This design was run with a modified .lib file in place of the original IHP SG13G2 PDK's. Gate delays, capacitances and power were changed (see the excerpt below), so these are not the results of the original IHP SG13G2. The PDK's .lef, .gds and wire RC files are unchanged.

===== config.mk =====
export PLATFORM = ihp-sg13g2
export DESIGN_NAME = output_compare_wgen
export DESIGN_NICKNAME = d
export VERILOG_FILES = /design/src/rtl/output_compare_wgen.sv
export SDC_FILE = /design/constraint.sdc
export NUM_CORES = 1
export LEC_CHECK = 0
export ABC_AREA = 1
export ABC_CLOCK_PERIOD_IN_PS = 1000
export BUFFER_PORTS_ARGS = -buffer_cell sg13g2_buf_2
export CAP_MARGIN = 20
export CORE_AREA = 18 18 133 136
export DETAILED_ROUTE_END_ITERATION = 7
export DIE_AREA = 0 0 151 154
export GPL_ROUTABILITY_DRIVEN = 0
export LIB_FILES = /design/modified/sg13g2_stdcell_typ_1p20V_25C.lib
export SLEW_MARGIN = 10
export SYNTH_ARGS = -nofsm -noshare
export SYNTH_HDL_FRONTEND = slang
export SYNTH_SLANG_ARGS = --single-unit
export TNS_END_PERCENT = 30

===== constraint.sdc =====
create_clock -name i_sysclk -period 1 [get_ports i_sysclk]
set_clock_uncertainty 0.1 [all_clocks]
set_input_delay 0.05 -clock i_sysclk [delete_from_list [all_inputs] [get_ports i_sysclk]]
set_output_delay 0.05 -clock i_sysclk [all_outputs]
set_load 0.05 [all_outputs]

===== src/rtl/output_compare_wgen.sv =====
// Output-compare / waveform generator fed by the timer counter.
// Produces the compare pin, a one-cycle match strobe and a double-buffered OCR.
//
// state | meaning
// IDLE  | waveform parked at IDLE_LEVEL, counter history tracked
// RUN   | toggle (01) or fast-PWM (10) generation
// ARMED | single-shot waiting for its first match
// DONE  | single-shot fired, level held until disabled
module output_compare_wgen #(
    parameter int   WIDTH      = 16,
    parameter logic IDLE_LEVEL = 1'b0
) (
    input  logic             i_sysclk,
    input  logic             i_sysrst,
    input  logic             i_en,
    input  logic [1:0]       i_mode,
    input  logic             i_inv,
    input  logic             i_force,
    input  logic             i_ocr_wr,
    input  logic [WIDTH-1:0] i_ocr_data,
    input  logic [WIDTH-1:0] i_cnt,
    output logic             o_cout_pin,
    output logic             o_ocm_flg,
    output logic [WIDTH-1:0] o_ocr_act,
    output logic             o_busy
);

    localparam logic [1:0] S_IDLE  = 2'd0;
    localparam logic [1:0] S_RUN   = 2'd1;
    localparam logic [1:0] S_ARMED = 2'd2;
    localparam logic [1:0] S_DONE  = 2'd3;

    localparam logic [1:0] M_OFF     = 2'b00;
    localparam logic [1:0] M_PWM     = 2'b10;
    localparam logic [1:0] M_ONESHOT = 2'b11;

    logic [1:0]       state, state_nx;
    logic [1:0]       mode_q;
    logic             wave, wave_nx;
    logic             flg_nx;
    logic [WIDTH-1:0] ocr_buf, ocr_act, cnt_q;
    logic             pend;
    logic             match, bottom, hit, leave, xfer;

    // Edge-qualified compare: a counter parked on the compare value fires once.
    assign match  = (i_cnt == ocr_act) && (i_cnt != cnt_q);
    assign bottom = (i_cnt == '0) && (cnt_q != '0);
    assign hit    = match || i_force;
    assign leave  = !i_en || (i_mode == M_OFF) || ((state != S_IDLE) && (i_mode != mode_q));
    assign xfer   = pend && ((i_mode != M_PWM) || bottom);

    always_comb begin
        state_nx = state;
        wave_nx  = wave;
        flg_nx   = 1'b0;
        if (leave) begin
            state_nx = S_IDLE;
            wave_nx  = IDLE_LEVEL;
        end else begin
            case (state)
                S_IDLE: begin
                    wave_nx  = IDLE_LEVEL;
                    state_nx = (i_mode == M_ONESHOT) ? S_ARMED : S_RUN;
                end
                S_RUN: begin
                    flg_nx = match;
                    if (mode_q == M_PWM) begin
                        // Clear beats set so OCR=0 yields a constant low.
                        if (hit)
                            wave_nx = 1'b0;
                        else if (bottom)
                            wave_nx = 1'b1;
                    end else if (hit) begin
                        wave_nx = !wave;
                    end
                end
                S_ARMED: begin
                    flg_nx = match;
                    if (hit) begin
                        wave_nx  = 1'b1;
                        state_nx = S_DONE;
                    end
                end
                default: begin
                    state_nx = S_DONE;
                end
            endcase
        end
    end

    always_ff @(posedge i_sysclk or posedge i_sysrst) begin
        if (i_sysrst) begin
            state     <= S_IDLE;
            mode_q    <= M_OFF;
            wave      <= IDLE_LEVEL;
            o_ocm_flg <= 1'b0;
            ocr_buf   <= '0;
            ocr_act   <= '0;
            pend      <= 1'b0;
            cnt_q     <= '0;
        end else begin
            state     <= state_nx;
            mode_q    <= i_mode;
            wave      <= wave_nx;
            o_ocm_flg <= flg_nx;
            cnt_q     <= i_cnt;
            if (i_ocr_wr)
                ocr_buf <= i_ocr_data;
            if (xfer)
                ocr_act <= ocr_buf;
            // A write landing on a transfer edge stays pending for the next one.
            if (i_ocr_wr)
                pend <= 1'b1;
            else if (xfer)
                pend <= 1'b0;
        end
    end

    assign o_cout_pin = wave ^ i_inv;
    assign o_ocr_act  = ocr_act;
    assign o_busy     = (state == S_RUN) || (state == S_ARMED);

endmodule


===== ihp-sg13g2_excerpts/config.mk =====
# From ihp-sg13g2/config.mk (excerpt)
# The design's config.mk overrides what is set with ?=.
export DONT_USE_CELLS += \
sg13g2_lgcp_1 \
sg13g2_sighold \
sg13g2_slgcp_1 \
sg13g2_dfrbp_2
export MIN_ROUTING_LAYER    ?= Metal2
export MAX_ROUTING_LAYER    ?= Metal5

===== ihp-sg13g2_excerpts/tech.lef =====
# From ihp-sg13g2/lef/sg13g2_tech.lef (excerpt)
LAYER Metal1
  TYPE ROUTING ;
  DIRECTION HORIZONTAL ;
  PITCH 0.42 ;
  WIDTH 0.16 ;
END Metal1
LAYER Metal2
  TYPE ROUTING ;
  DIRECTION VERTICAL ;
  PITCH 0.48 ;
  WIDTH 0.20 ;
END Metal2
LAYER Metal3
  TYPE ROUTING ;
  DIRECTION HORIZONTAL ;
  PITCH 0.42 ;
  WIDTH 0.20 ;
END Metal3
LAYER Metal4
  TYPE ROUTING ;
  DIRECTION VERTICAL ;
  PITCH 0.48 ;
  WIDTH 0.20 ;
END Metal4
LAYER Metal5
  TYPE ROUTING ;
  DIRECTION HORIZONTAL ;
  PITCH 0.42 ;
  WIDTH 0.20 ;
END Metal5
# From ihp-sg13g2/lef/sg13g2_stdcell.lef (excerpt)
SITE CoreSite
  CLASS CORE ;
  SIZE 0.48 BY 3.78 ;
END CoreSite

===== ihp-sg13g2_excerpts/setRC.tcl =====
# From ihp-sg13g2/setRC.tcl (excerpt)
# kohm/um and pF/um, for estimates until the routed wires are extracted.
set_layer_rc -layer Metal2 -resistance 2.53519E-03 -capacitance 1.69121E-04
set_layer_rc -layer Metal3 -resistance 1.54329E-03 -capacitance 1.82832E-04
set_layer_rc -layer Metal4 -resistance 6.31424E-04 -capacitance 1.66454E-04
set_layer_rc -layer Metal5 -resistance 6.84051E-04 -capacitance 8.57431E-05
set_wire_rc -signal -resistance 2.07259E-03 -capacitance 1.73072E-04
set_wire_rc -clock -resistance 2.48603E-03 -capacitance 1.44812E-04

===== ihp-sg13g2_excerpts/modified/cells.lib =====
/* Modified .lib (not the original IHP SG13G2 values) */
/* Excerpt of the modified library that the flow read. It holds, for a selection of cell families,
   the type with the most instances after synthesis of the first run. It also covers part of the
   worst setup path after synthesis of the first run. Delay tables are given for some arcs of that
   path, cut to the rows and columns near its slews and loads. Further tables are examples, with
   their first few index points only. Everything else is left out. */
/* /design/modified/sg13g2_stdcell_typ_1p20V_25C.lib (modified) */
library (sg13g2_stdcell_typ_1p20V_25C) {
  delay_model : table_lookup;
  capacitive_load_unit (1,pf);
  leakage_power_unit : "1pW";
  time_unit : "1ns";
  voltage_unit : "1V";
  input_threshold_pct_fall : 50;
  input_threshold_pct_rise : 50;
  nom_voltage : 1.2;
  output_threshold_pct_fall : 50;
  output_threshold_pct_rise : 50;
  slew_lower_threshold_pct_fall : 20;
  slew_lower_threshold_pct_rise : 20;
  slew_upper_threshold_pct_fall : 80;
  slew_upper_threshold_pct_rise : 80;
  power_lut_template (POWER_7x7ds1) {
    variable_1 : input_transition_time;
    variable_2 : total_output_net_capacitance;
  }
  lu_table_template (TIMING_DELAY_7x7ds1) {
    variable_1 : input_net_transition;
    variable_2 : total_output_net_capacitance;
  }
  power_lut_template (passive_POWER_7x1ds1) {
    variable_1 : input_transition_time;
  }
  cell (sg13g2_a21oi_1) {
    area : 9.072;
    cell_leakage_power : 61.8176;
    pin (Y) {
      direction : "output";
      function : "!((A1*A2)+B1)";
      timing () {
        related_pin : "A1";
        timing_sense : negative_unate;
        timing_type : combinational;
        cell_rise (TIMING_DELAY_7x7ds1) {
          index_1 ("0.0186, 0.0966");
          index_2 ("0.001, 0.0234, 0.039");
          values ( \
            "0.0333062, 0.126879, 0.190803", \
            "0.0515799, 0.149925, 0.214149" \
          );
        }
      }
    }
    pin (A1) {
      direction : "input";
      capacitance : 0.00301392;
    }
    pin (A2) {
      direction : "input";
      capacitance : 0.00304949;
    }
    pin (B1) {
      direction : "input";
      capacitance : 0.00287829;
    }
  }
  cell (sg13g2_buf_4) {
    area : 14.5152;
    cell_leakage_power : 161.93;
    pin (X) {
      direction : "output";
      function : "A";
      timing () {
        related_pin : "A";
        timing_sense : positive_unate;
        timing_type : combinational;
        cell_rise (TIMING_DELAY_7x7ds1) {
          index_1 ("0.0186, 0.0966");
          index_2 ("0.001, 0.0936");
          values ( \
            "0.0687368, 0.142078", \
            "0.109185, 0.183673" \
          );
        }
      }
    }
    pin (A) {
      direction : "input";
      capacitance : 0.00288768;
    }
  }
  cell (sg13g2_dfrbpq_1) {
    area : 48.9888;
    cell_leakage_power : 260.363;
    pin (Q) {
      direction : "output";
      function : "IQ";
      timing () {
        related_pin : "CLK";
        timing_sense : non_unate;
        timing_type : rising_edge;
        cell_rise (TIMING_DELAY_7x7ds1) {
          index_1 ("0.0186, 0.0966");
          index_2 ("0.0234, 0.039, 0.0648");
          values ( \
            "0.161736, 0.193357, 0.245822", \
            "0.189582, 0.221288, 0.273492" \
          );
        }
      }
    }
    pin (CLK) {
      direction : "input";
      capacitance : 0.00243732;
      internal_power () {
        rise_power (passive_POWER_7x1ds1) {
          index_1 ("0.0186, 0.0966, 0.174");
          values ( \
            "0.0117096, 0.0113001, 0.0113281" \
          );
        }
      }
    }
    pin (D) {
      direction : "input";
      capacitance : 0.00124927;
    }
    pin (RESET_B) {
      direction : "input";
      capacitance : 0.00447626;
    }
    ff (IQ,IQN) {
      clear : "RESET_B'";
      clocked_on : "CLK";
      next_state : "D";
    }
  }
  cell (sg13g2_inv_1) {
    area : 5.4432;
    cell_leakage_power : 31.5016;
    pin (Y) {
      direction : "output";
      function : "!(A)";
      timing () {
        related_pin : "A";
        timing_sense : negative_unate;
        timing_type : combinational;
        cell_rise (TIMING_DELAY_7x7ds1) {
          index_1 ("0.0186, 0.0966");
          index_2 ("0.001, 0.0234, 0.039");
          values ( \
            "0.0205647, 0.0848969, 0.128137", \
            "0.0398334, 0.127379, 0.172342" \
          );
        }
      }
    }
    pin (A) {
      direction : "input";
      capacitance : 0.00252336;
    }
  }
  cell (sg13g2_nand2_1) {
    area : 7.2576;
    cell_leakage_power : 65.8089;
    pin (Y) {
      direction : "output";
      function : "!(A*B)";
      internal_power () {
        related_pin : "B";
        rise_power (POWER_7x7ds1) {
          index_1 ("0.0186, 0.0966, 0.174");
          index_2 ("0.001, 0.0234");
          values ( \
            "0.00140025, 0.00150616", \
            "0.00129074, 0.00140844", \
            "0.00137425, 0.00136417" \
          );
        }
      }
    }
    pin (A) {
      direction : "input";
      capacitance : 0.00268391;
    }
    pin (B) {
      direction : "input";
      capacitance : 0.00276965;
    }
  }
  cell (sg13g2_nand2_2) {
    area : 10.8864;
    pin (Y) {
      direction : "output";
      function : "!(A*B)";
      timing () {
        related_pin : "B";
        timing_sense : negative_unate;
        timing_type : combinational;
        cell_fall (TIMING_DELAY_7x7ds1) {
          index_1 ("0.0186, 0.0966, 0.174");
          index_2 ("0.001, 0.0468");
          values ( \
            "0.0214655, 0.0852384", \
            "0.0367075, 0.108898", \
            "0.0452648, 0.12909" \
          );
        }
      }
    }
    pin (A) {
      direction : "input";
      capacitance : 0.00520021;
    }
    pin (B) {
      direction : "input";
      capacitance : 0.00531321;
    }
  }
  cell (sg13g2_nor2_1) {
    area : 7.2576;
    cell_leakage_power : 63.0219;
    pin (Y) {
      direction : "output";
      function : "!(A+B)";
      timing () {
        related_pin : "B";
        timing_sense : negative_unate;
        timing_type : combinational;
        cell_rise (TIMING_DELAY_7x7ds1) {
          index_1 ("0.0186, 0.0966");
          index_2 ("0.001, 0.0234");
          values ( \
            "0.028355, 0.134307", \
            "0.0466546, 0.16255" \
          );
        }
      }
    }
    pin (A) {
      direction : "input";
      capacitance : 0.00279743;
    }
    pin (B) {
      direction : "input";
      capacitance : 0.00268554;
    }
  }
  cell (sg13g2_o21ai_1) {
    area : 9.072;
    cell_leakage_power : 67.1192;
    pin (Y) {
      direction : "output";
      function : "!((A1+A2)*B1)";
      timing () {
        related_pin : "A1";
        timing_sense : negative_unate;
        timing_type : combinational;
        cell_fall (TIMING_DELAY_7x7ds1) {
          index_1 ("0.0186, 0.0966, 0.174");
          index_2 ("0.001, 0.0234");
          values ( \
            "0.0291959, 0.0890719", \
            "0.0461237, 0.11123", \
            "0.0566282, 0.129968" \
          );
        }
      }
      internal_power () {
        related_pin : "B1";
        rise_power (POWER_7x7ds1) {
          index_1 ("0.0186, 0.0966");
          index_2 ("0.001, 0.0234, 0.039");
          values ( \
            "0.00169162, 0.0022046, 0.00219698", \
            "0.00153842, 0.00196884, 0.00200777" \
          );
        }
      }
    }
    pin (A1) {
      direction : "input";
      capacitance : 0.00256238;
    }
    pin (A2) {
      direction : "input";
      capacitance : 0.00253886;
    }
    pin (B1) {
      direction : "input";
      capacitance : 0.00243932;
    }
  }
  cell (sg13g2_xor2_1) {
    area : 14.5152;
    cell_leakage_power : 90.5603;
    pin (X) {
      direction : "output";
      function : "(A^B)";
      timing () {
        related_pin : "A";
        timing_sense : non_unate;
        timing_type : combinational;
        cell_rise (TIMING_DELAY_7x7ds1) {
          index_1 ("0.0186, 0.0966, 0.174");
          index_2 ("0.001, 0.0234, 0.039");
          values ( \
            "0.071646, 0.232614, 0.34286", \
            "0.106554, 0.272996, 0.383601", \
            "0.127917, 0.306989, 0.41852" \
          );
        }
      }
    }
    pin (A) {
      direction : "input";
      capacitance : 0.00419405;
    }
    pin (B) {
      direction : "input";
      capacitance : 0.003749;
    }
  }
}

The following results are with the modified .lib, not the original.
## Use of the excerpt's cells after synthesis of the first run

Cells by type:

| cell | count | area (sq um) |
|---|---|---|
| nand2_1 | 118 | 856.4 |
| dfrbpq_1 | 55 | 2694.4 |
| inv_1 | 50 | 272.2 |
| o21ai_1 | 38 | 344.7 |
| nor2_1 | 36 | 261.3 |
| nand2_2 | 11 | 119.8 |
| a21oi_1 | 5 | 45.4 |
| buf_4 | 4 | 58.1 |
| xor2_1 | 1 | 14.5 |
| other types (11) | 50 | 466.3 |
| all cells | 368 | 5132.9 |

## Cell delays on the worst setup path before layout of the first run

No wires, ideal clock.

- Path kind: register to register
- Clock arrival at the launching flip-flop: 0.0000 ns

Arc by arc:

| cell | pins | transitions | input slew (ns) | fanout | load (pF) | arc delay (ns) |
|---|---|---|---|---|---|---|
| dfrbpq_1 | CLK to Q | rise to rise | 0.0000 | 4 | 0.0585 | 0.2264 |
| nand2_1 | B to Y | rise to fall | 0.1780 | 1 | 0.0025 | 0.0528 |
| inv_1 | A to Y | fall to rise | 0.0296 | 1 | 0.0026 | 0.0282 |
| o21ai_1 | A1 to Y | rise to fall | 0.0214 | 1 | 0.0028 | 0.0347 |
| nor2_1 | A to Y | fall to rise | 0.0235 | 1 | 0.0027 | 0.0428 |
| nand2_1 | A to Y | rise to fall | 0.0336 | 1 | 0.0026 | 0.0266 |
| nor2_1 | B to Y | fall to rise | 0.0196 | 1 | 0.0029 | 0.0375 |
| nand2_1 | B to Y | rise to fall | 0.0341 | 2 | 0.0077 | 0.0439 |
| nand2_2 | A to Y | fall to rise | 0.0361 | 5 | 0.0138 | 0.0286 |
| nand2_1 | A to Y | rise to fall | 0.0263 | 1 | 0.0026 | 0.0252 |
| nand2_1 | A to Y | fall to rise | 0.0188 | 1 | 0.0029 | 0.0181 |
| nand2b_1 | B to Y | rise to fall | 0.0164 | 1 | 0.0051 | 0.0349 |
| nand2_2 | A to Y | fall to rise | 0.0286 | 1 | 0.0055 | 0.0190 |
| nand2_2 | B to Y | rise to fall | 0.0174 | 1 | 0.0013 | 0.0216 |

- Data arrival time: 0.6404 ns
- Data required time: 0.8165 ns
- Slack: 0.1761 ns

The following results are with the modified .lib, not the original.
==> summary.md, run 1 <==
| Metric | Value |
|---|---|
| Max-fanout violation count | 0 |
| Max stage delay on crit path | ~0.36 ns |
| Share of cells above drive strength 1 | 0.198 |
| PnR worst setup slack | -0.00876 ns |
| Hold Crit Class | primary input to flop |
| Slew headroom | 0.925 |
| H-tree depth | 3 |
| IR drop worst, VDD | roughly 6000 uV |
| Synth warn | 1 |
| Post-DRT Antenna Nets | 0 |
| Area Growth Syn to Fin | 29.9% |
| Slack of the worst reg-to-reg path | roughly 0.1 ns |
| Period utilization | 1.01 |
| Placement Setup Slack | between 0.1 and 0.15 ns |
| Synth top area share | 0.525 |
| Vias in the first global route | 2594 |
| Ant. Diodes | 0 |
| # clock sinks | 55 |
| Sum of buffers and inverters on the critical path | 2 |
| Worst skew pair latency | between 0.2 and 0.25 ns |
| Top cell by count, worst path | nand2_2 |
| Via density | roughly 5.1 |
| Drt initial violations | just over 100 |
| Mapped Nets | 408 |
| Actual slew at the worst max-slew pin | 0.189 ns |
| Starting Density | 0.395 |
| Die X | 151 um |
| Req. time, crit path | roughly 1 ns |
| Final hold vios | 0 |
| CTS max path bufs | 2 |
| Design Power | 4860 uW |
| TritonCTS clock tree | done |
| Top cells by area, synth | dfrbpq_1, nand2_1, o21ai_1, inv_1, nor2_1 |
| Metal3 wire length | just over 4000 um |
| Pleak | between 0.3 and 0.4 uW |
| Footprint of the multi-input gates | approximately 0.0021 mm2 |
| Global-route wire length before repair | between 15000 and 20000 um |
| Power Density | between 700 and 800 mW/mm2 |
| I/O Pins | roughly 60 |
| Total gr overflow | 0 |
| CP arrival | approximately 1.0 ns |
| Largest delay share family, worst path | buffers and inverters |
| Die Y-Extent | 154 um |
| Tmin final | 1.01 ns |
| Via Count | around 2500 |
| CTS Buf Count | 9 |
| Post-layout util | 0.513 |
| Avg Inst Size Synth | around 14 um2 |
| Type of origin of the critical path | primary input |
| Tapcells | 0 |
| Outcome | complete, but fails checks |
| RSZ-0062 raised after global routing | yes |
| WL/cell | approximately 21 um |
| Worst Path Max Fanout | 7 |
| Number of iterations in the first detailed-routing pass | 4 |
| Crit-path cells | dlygate4sd3_1 -> buf_4 -> nand2_1 -> nand2_1 -> o21ai_1 -> nand3_1 -> nor2_2 -> nand2_2 -> a21oi_1 -> nor2b_1 -> nand2_2 -> nand2_2 |
| CORE AREA | 0.0130 mm2 |
| DRC viols | 0 |
| Clock slew at reported path FFs | 0.05 ns |
| Post-synth top area cell | dfrbpq_1 |
| Storage cell area | roughly 0.0027 mm2 |
| Total track usage | 0.0620 |
| HPWL Detailed | 7980 um |
| Max-Cap Viols | 0 |
| Total wire length | between 10000 and 15000 um |
| Hold slack | between 0.04 and 0.05 ns |
| # setup viols final | 1 |
| Die Footprint | between 0.02 and 0.025 mm2 |
| Setup TNS | -0.00876 ns |
| Violated checks | negative setup slack |
| Slowest-stage cell, CP | dlygate4sd3_1 |
| Final Net Count | roughly 540 |
| Fmax | between 900 and 1000 MHz |
| Synth Cell Area | about 0.005 mm2 |
| Largest net degree at the start of global routing | 9 |
| Synth cell types | 20 |
| Initial antenna violation count | 0 |
| Root Driver | buf_4 |
| Metal4 routed wirelength | about 280 um |
| Final Max Slew Viols | 0 |
| Register bit total from synthesis | 55 |
| Rows | 30 |
| Port Buffers | 58 |
| Kind of critical path | primary input to flop |
| Post-synthesis instance total | about 370 |
| Filler cell count | ~760 |
| Register area share after synthesis | 0.525 |
| Critical path endpoint category | flop |
| Metal2 WL | 5880 um |
-- sequential cells by signal, summed over array words and instances, names as in the netlist --
register	count
o_ocr_act	16
state	2
o_ocm_flg	1
ocr_buf	16
mode_q	2
wave	1
pend	1
cnt_q	16
-- metrics by stage --
stage,std cells,area [um2]
detailed placement,438,5730
floorplan,368,5130
global placement,438,5730
CTS,494,6620
finish,496,6670
global route,496,6670
-- worst paths after layout --
check	depth (start not counted)	endpoint	from
max	12	wave	i_mode[1]
min	9	o_ocm_flg	i_cnt[10]
max reg2reg	12	wave	state[0]
min reg2reg	2	o_ocr_act[12]	ocr_buf[12]
max in group asynchronous	5	cnt_q[5]	i_sysrst
min in group asynchronous	3	cnt_q[13]	i_sysrst
-- synthesized netlist by cell type --
master    instances
nand2_2          11
buf_4             4
nor3_1            3
buf_1             4
nand2_1         118
a21oi_1           5
nor2_1           36
nand3b_1          1
dfrbpq_1         55
nor2_2            2
inv_8             1
nor2b_1           3
xor2_1            1
nand3_1           7
inv_1            50
inv_2             2
nand4_1           2
o21ai_1          38
nand2b_1         24
a21o_1            1
-- layout make-up --
type | count | share of cell area
clock buffers | 9 | 0.0196
clock inverters | 1 | 0.000816
inverters | 53 | 0.0462
multi-input cells | 252 | 0.308
flip-flops and latches | 55 | 0.404
repair buffers | 126 | 0.221
-- worst reg2reg max path: stages (launching register included) --
cell	delay (ns)
dfrbpq_1	0.17
inv_8	0.03
nand2_2	0.05
nand2_2	0.02
nand2_2	0.03
nand2_2	0.02
nand3_1	0.14
nor2_2	0.09
nand2_2	0.04
a21oi_1	0.06
nor2b_1	0.04
nand2_2	0.02
nand2_2	0.02
-- repair_timing --
| item | in CTS | in global routing |
|---|---|---|
| hold buffers | 46 | 1 |
| gates resized for setup | 0 | 12 |
| endpoints found under the setup margin | 0 | 21 |
| setup buffers | 0 | 2 |
| endpoints found under the hold margin | 42 | 1 |
-- per-layer routing --
metal	vias up	track usage	part of all wire
Metal2	1067	0.162	0.58
Metal4	0	0	0.028
Metal3	46	0.0923	0.40
Metal5	-	0	0
Metal1	1421	-	-
-- cell usage in the layout (no fill, tap or decap) --
| cell type | count |
|---|---|
| a21o_1 | 1 |
| a21oi_1 | 5 |
| buf_1 | 11 |
| buf_2 | 66 |
| buf_4 | 11 |
| dfrbpq_1 | 55 |
| dlygate4sd2_1 | 1 |
| dlygate4sd3_1 | 46 |
| inv_1 | 49 |
| inv_2 | 4 |
| inv_8 | 1 |
| nand2_1 | 117 |
| nand2_2 | 12 |
| nand2b_1 | 24 |
| nand3_1 | 7 |
| nand3b_1 | 1 |
| nand4_1 | 2 |
| nor2_1 | 34 |
| nor2_2 | 4 |
| nor2b_1 | 3 |
| nor3_1 | 3 |
| o21ai_1 | 38 |
| xor2_1 | 1 |
-- logic make-up (layout without fill, tap and decap cells) --
family	Yosys count	after routing	share of synthesized area
and+or+nand+nor	207	207	0.317
xor gates and xnor gates	1	1	0.00283
buffers and inverters	61	189	0.0764
AOI/OAI and AO/OA	44	44	0.0785
DFF	55	55	0.525
-- where the power goes --
part           total, uW  internal (uW)  switching, uW
registers           3460           3360           99.4
clock network        629            222            406
logic                766            269            497
No activity file was read; power rests on OpenSTA's default activity.
==> run 2: changes to the inputs <==
SKIP_CTS_REPAIR_TIMING = 1   (was not set)
The following results are with the modified .lib, not the original.
==> run 2 against run 1 <==
The flow still finishes with violations (negative setup slack). Register-to-register slack hardly changed. Fmax about the same. Routed wire length fell by 0.30%. Non-clock buffer count shrank 3. Clock power rose by 1%. First-iteration DRC count shrank 20%. Sequential power is essentially flat. Worst hold slack worse by 0.027 ns. Final area down 1.0%. Clock-buffer cell count is the same. Global-route usage is 0.35 points lower. Power hardly changed. Critical endpoint is now ocr_buf[8]. Largest cell class unchanged. Largest power group unchanged. Highest routed layer unchanged.
==> summary.md, run 2 (synthesis gave the netlist of run 1 again) <==
| Metric | Value |
|---|---|
| Metal3 wire length | between 4000 and 5000 um |
| # clock sinks | between 50 and 60 |
| HPWL Detailed | ~8000 um |
| Slew headroom | 0.925 |
| Metal4 routed wirelength | between 200 and 300 um |
| Total wire length | between 10000 and 15000 um |
| Number of iterations in the first detailed-routing pass | 4 |
| I/O Pins | 59 |
| # setup viols final | 1 |
| Post-layout util | 0.507 |
| Fmax | 992 MHz |
| Total gr overflow | 0 |
| Initial antenna violation count | 0 |
| Period utilization | 1.01 |
| Largest net degree at the start of global routing | 9 |
| H-tree depth | 3 |
| Most frequent cells in the layout | nand2_1, buf_2, dfrbpq_1 |
| Via Count | roughly 2500 |
| IR drop worst, VDD | just over 7000 uV |
| CTS max path bufs | 2 |
| Clock slew at reported path FFs | ~0.040 ns |
| CORE AREA | 0.0130 mm2 |
| Kind of critical path | primary input to flop |
| Ant. Diodes | 0 |
| DRC viols | 0 |
| Final Max Slew Viols | 0 |
| Worst Path Max Fanout | 6 |
| Via density | between 5 and 6 |
| Placed insts | 438 |
| Die Y-Extent | roughly 150 um |
| Vias in the first global route | about 2400 |
| Post-DRT Antenna Nets | 0 |
| Metal2 WL | a little under 6000 um |
| Max-Cap Viols | 0 |
| Total track usage | 0.0585 |
| Critical path endpoint category | flop |
| Violated checks | negative setup slack |
| CTS Buf Count | 9 |
| Worst skew pair latency | 0.21 ns |
| Rows | 30 |
| Global-route wire length before repair | 15100 um |
| Port Buffers | 58 |
| Actual slew at the worst max-slew pin | approximately 0.19 ns |
| Share of cells above drive strength 1 | 0.183 |
| WL/cell | around 21 um |
| Req. time, crit path | ~1.0 ns |
| Final hold vios | 0 |
| PnR worst setup slack | -0.00810 ns |
| Hold Crit Class | primary input to flop |
| Die X | between 150 and 200 um |
| Commonest non-fill, non-tap cell in the layout | nand2_1 |
| Pleak | 0.337 uW |
| Outcome | complete, but fails checks |
| Die Footprint | 0.0233 mm2 |
| Starting Density | 0.395 |
| Tapcells | 0 |
| Setup TNS | -0.00810 ns |
| Hold slack | about 0.016 ns |
| Tmin final | between 1 and 1.5 ns |
| Final Net Count | between 500 and 600 |
| CP arrival | between 1 and 1.5 ns |
| Placement Setup Slack | 0.112 ns |
| TritonCTS clock tree | done |
| Root Driver | buf_4 |
| Power Density | around 740 mW/mm2 |
| Max-fanout violation count | 0 |
| Area Growth Syn to Fin | 28.6% |
| Layout Cells excl Fill | about 500 |
| Drt initial violations | a little over 80 |
| Type of origin of the critical path | primary input |
==> run 2: cell type report <==
| type | instances | area (um2) |
|---|---|---|
| clock buffers | 9 | 131 |
| flip-flops and latches | 55 | 2690 |
| inverters | 53 | 307 |
| clock inverters | 1 | 5.44 |
| repair buffers | 123 | 1420 |
| fillers | 765 | 6410 |
| multi-input cells | 252 | 2050 |
==> run 2: path summary, 6_finish.rpt <==
kind	from	end	slack (ns)	depth (start not counted)
min	i_ocr_wr	ocr_buf[7]	0.02	4
max	i_ocr_wr	ocr_buf[8]	-0.008	6
max reg2reg	state[0]	wave	0.10	12
min reg2reg	ocr_buf[12]	o_ocr_act[12]	0.11	2
max in group asynchronous	i_sysrst	cnt_q[5]	0.16	5
min in group asynchronous	i_sysrst	cnt_q[13]	0.31	3
==> run 2: power breakdown <==
| part | internal [uW] | switching, uW |
|---|---|---|
| Clock | 222 | 415 |
| Sequential | 3360 | 99.4 |
| Combinational | 261 | 491 |
==> run 2: stage by stage <==
| step | cell area [um2] | total power, uW |
|---|---|---|
| 3_3_place_gp | 5730 | 4170 |
| 2_1_floorplan | 5130 | 3940 |
| 6_report | 6600 | 4850 |
| 5_1_grt | 6600 | 5070 |
| 3_5_place_dp | 5730 | 4190 |
| 4_1_cts | 5870 | 4830 |
==> run 2: worst max-delay path: stages <==
cell	delay [ns]
buf_2	0.08
dlygate4sd3_1	0.36
buf_1	0.12
nand2_1	0.04
dlygate4sd3_1	0.36
o21ai_1	0.02
==> run 2: routing by layer <==
layer   GRT usage  vias up  share of wire
Metal1          -     1417              -
Metal2      0.150     1042           0.58
Metal3     0.0900       31           0.40
Metal4          0        0          0.025
Metal5          0        -              0
==> run 3: changes to the inputs <==
BUFFER_PORTS_ARGS = not set   (was -buffer_cell sg13g2_buf_2)
CORE_AREA = 18 18 163 166   (was 18 18 133 136)
DIE_AREA = 0 0 181 184   (was 0 0 151 154)
DONT_BUFFER_PORTS = 1   (was not set)
The following results are with the modified .lib, not the original.
==> run 3 against run 2 <==
The run ends with max-fanout violations unresolved. Clock power is 39% higher. Fmax is 9.9% higher. Sequential cell count stayed put. Global-route usage is 1.7 points lower.
==> summary.md, run 3 (synthesis gave the netlist of run 1 again) <==
| Metric | Value |
|---|---|
| CP arrival | 0.90 ns |
| Die X | 181 um |
| Global-route wire length before repair | ~15000 um |
| Fmax | 1090 MHz |
| Placement Setup Slack | roughly 0.12 ns |
| Via density | around 5.4 |
| CTS Buf Count | 9 |
| Number of iterations in the first detailed-routing pass | 4 |
| Tmin final | 0.917 ns |
| Total gr overflow | 0 |
| Req. time, crit path | between 0.9 and 1 ns |
| Final Max Slew Viols | 0 |
| Type of origin of the critical path | primary input |
| DRC viols | 0 |
| Setup TNS | 0 ns |
| Worst Path Max Fanout | 7 |
| Worst setup path startpoint | i_mode[1] |
| Share of cells above drive strength 1 | 0.0612 |
| RSZ-0062 raised after global routing | no |
| Die Footprint | 0.0333 mm2 |
| Initial antenna violation count | 0 |
| Max-fanout violation count | 1 |
| WL/cell | around 24 um |
| R2R cell count | 12 |
| Violated checks | max-fanout violations |
| Rows | 38 |
| Period utilization | 0.917 |
| # clock sinks | 55 |
| Setup crit end | wave |
| Slew headroom | 0.805 |
| PnR worst setup slack | about 0.083 ns |
| Clock slew at reported path FFs | about 0.03 ns |
| HPWL Detailed | roughly 8500 um |
| Post-DRT Antenna Nets | 0 |
| Hold Crit Class | primary input to flop |
| Design Power | 5030 uW |
| Max-Cap Viols | 0 |
| Tapcells | 0 |
| Commonest non-fill, non-tap cell in the layout | nand2_1 |
| Hold Crit Depth | 5 |
| Vias in the first global route | around 2200 |
| Slack of the worst reg-to-reg path | about 0.11 ns |
| Starting Density | 0.247 |
| Pleak | roughly 0.75 uW |
| Total wire length | roughly 11000 um |
| Hold slack | approximately 0.013 ns |
| H-tree depth | 3 |
| Area Growth Syn to Fin | 19.4% |
| Port Buffers | 0 |
| Worst reg2reg path startpoint | state[0] |
| Critical path endpoint category | flop |
| IR drop worst, VDD | 5060 uV |
| Reg2reg end | wave |
| Root Driver | buf_8 |
| CORE AREA | 0.0208 mm2 |
| Via Count | ~2400 |
| Most frequent cells in the layout | nand2_1, dfrbpq_1, inv_1 |
| Ant. Diodes | 0 |
| Worst skew pair latency | roughly 0.16 ns |
| Die Y-Extent | around 180 um |
| Outcome | complete, but fails checks |
| Final hold vios | 0 |
| Power Density | 821 mW/mm2 |
| TritonCTS clock tree | done |
| Actual slew at the worst max-slew pin | 0.490 ns |
| CTS max path bufs | 2 |
| Largest net degree at the start of global routing | 34 |
| Final Net Count | about 480 |
| # setup viols final | 0 |
| Total track usage | 0.0416 |
| Drt initial violations | slightly above 100 |
| Kind of critical path | primary input to flop |
| I/O Pins | between 50 and 60 |
==> run 3: where the power goes <==
group | internal, uW | switching, uW | total (uW)
Sequential | 3380 | 69.3 | 3440
Clock | 440 | 447 | 887
Combinational | 208 | 491 | 699
==> run 3: area by class of cell <==
| cell class | instances | area, um2 |
|---|---|---|
| clock buffer | 9 | 212 |
| clock inverter | 1 | 5.44 |
| fill | 1424 | 14600 |
| inverter | 53 | 307 |
| multi-input combinational | 252 | 2050 |
| sequential | 55 | 2690 |
| timing repair buffer | 71 | 862 |
==> run 3: per-layer routing <==
layer   up-vias  part of all wire  GRT usage  wire length (um)
Metal5        -                 0          0                 0
Metal1     1318                 -          -                 -
Metal3       40              0.43     0.0624              4560
Metal2     1038              0.54      0.110              5750
Metal4        0             0.036          0               386
==> run 3: how the worst min path moves through the flow <==
stage               slack, ns      start        end
global route             0.02  i_mode[0]   state[1]
global placement        -0.02  i_mode[0]  mode_q[0]
CTS                     -0.20   i_cnt[0]   cnt_q[0]
floorplan               -0.03   i_cnt[0]   cnt_q[0]
finish                   0.01  i_mode[0]   state[1]
detailed placement      -0.02  i_mode[0]  mode_q[0]
==> run 3: through the flow <==
stage	area [um2]	cells	util
after floorplan	5130	368	-
after global placement	5290	393	0.255
after detailed placement	5290	393	0.255
after CTS	5510	403	0.265
after global routing	6130	441	0.295
final	6130	441	0.295
==> run 3: critical path: stages <==
cell           delay [ns]
dlygate4sd3_1        0.38
nand2_2              0.04
nand2_2              0.02
nand3_1              0.15
nor2_2               0.09
nand2_2              0.05
a21oi_1              0.05
nor2b_1              0.04
nand2_2              0.02
nand2_2              0.02
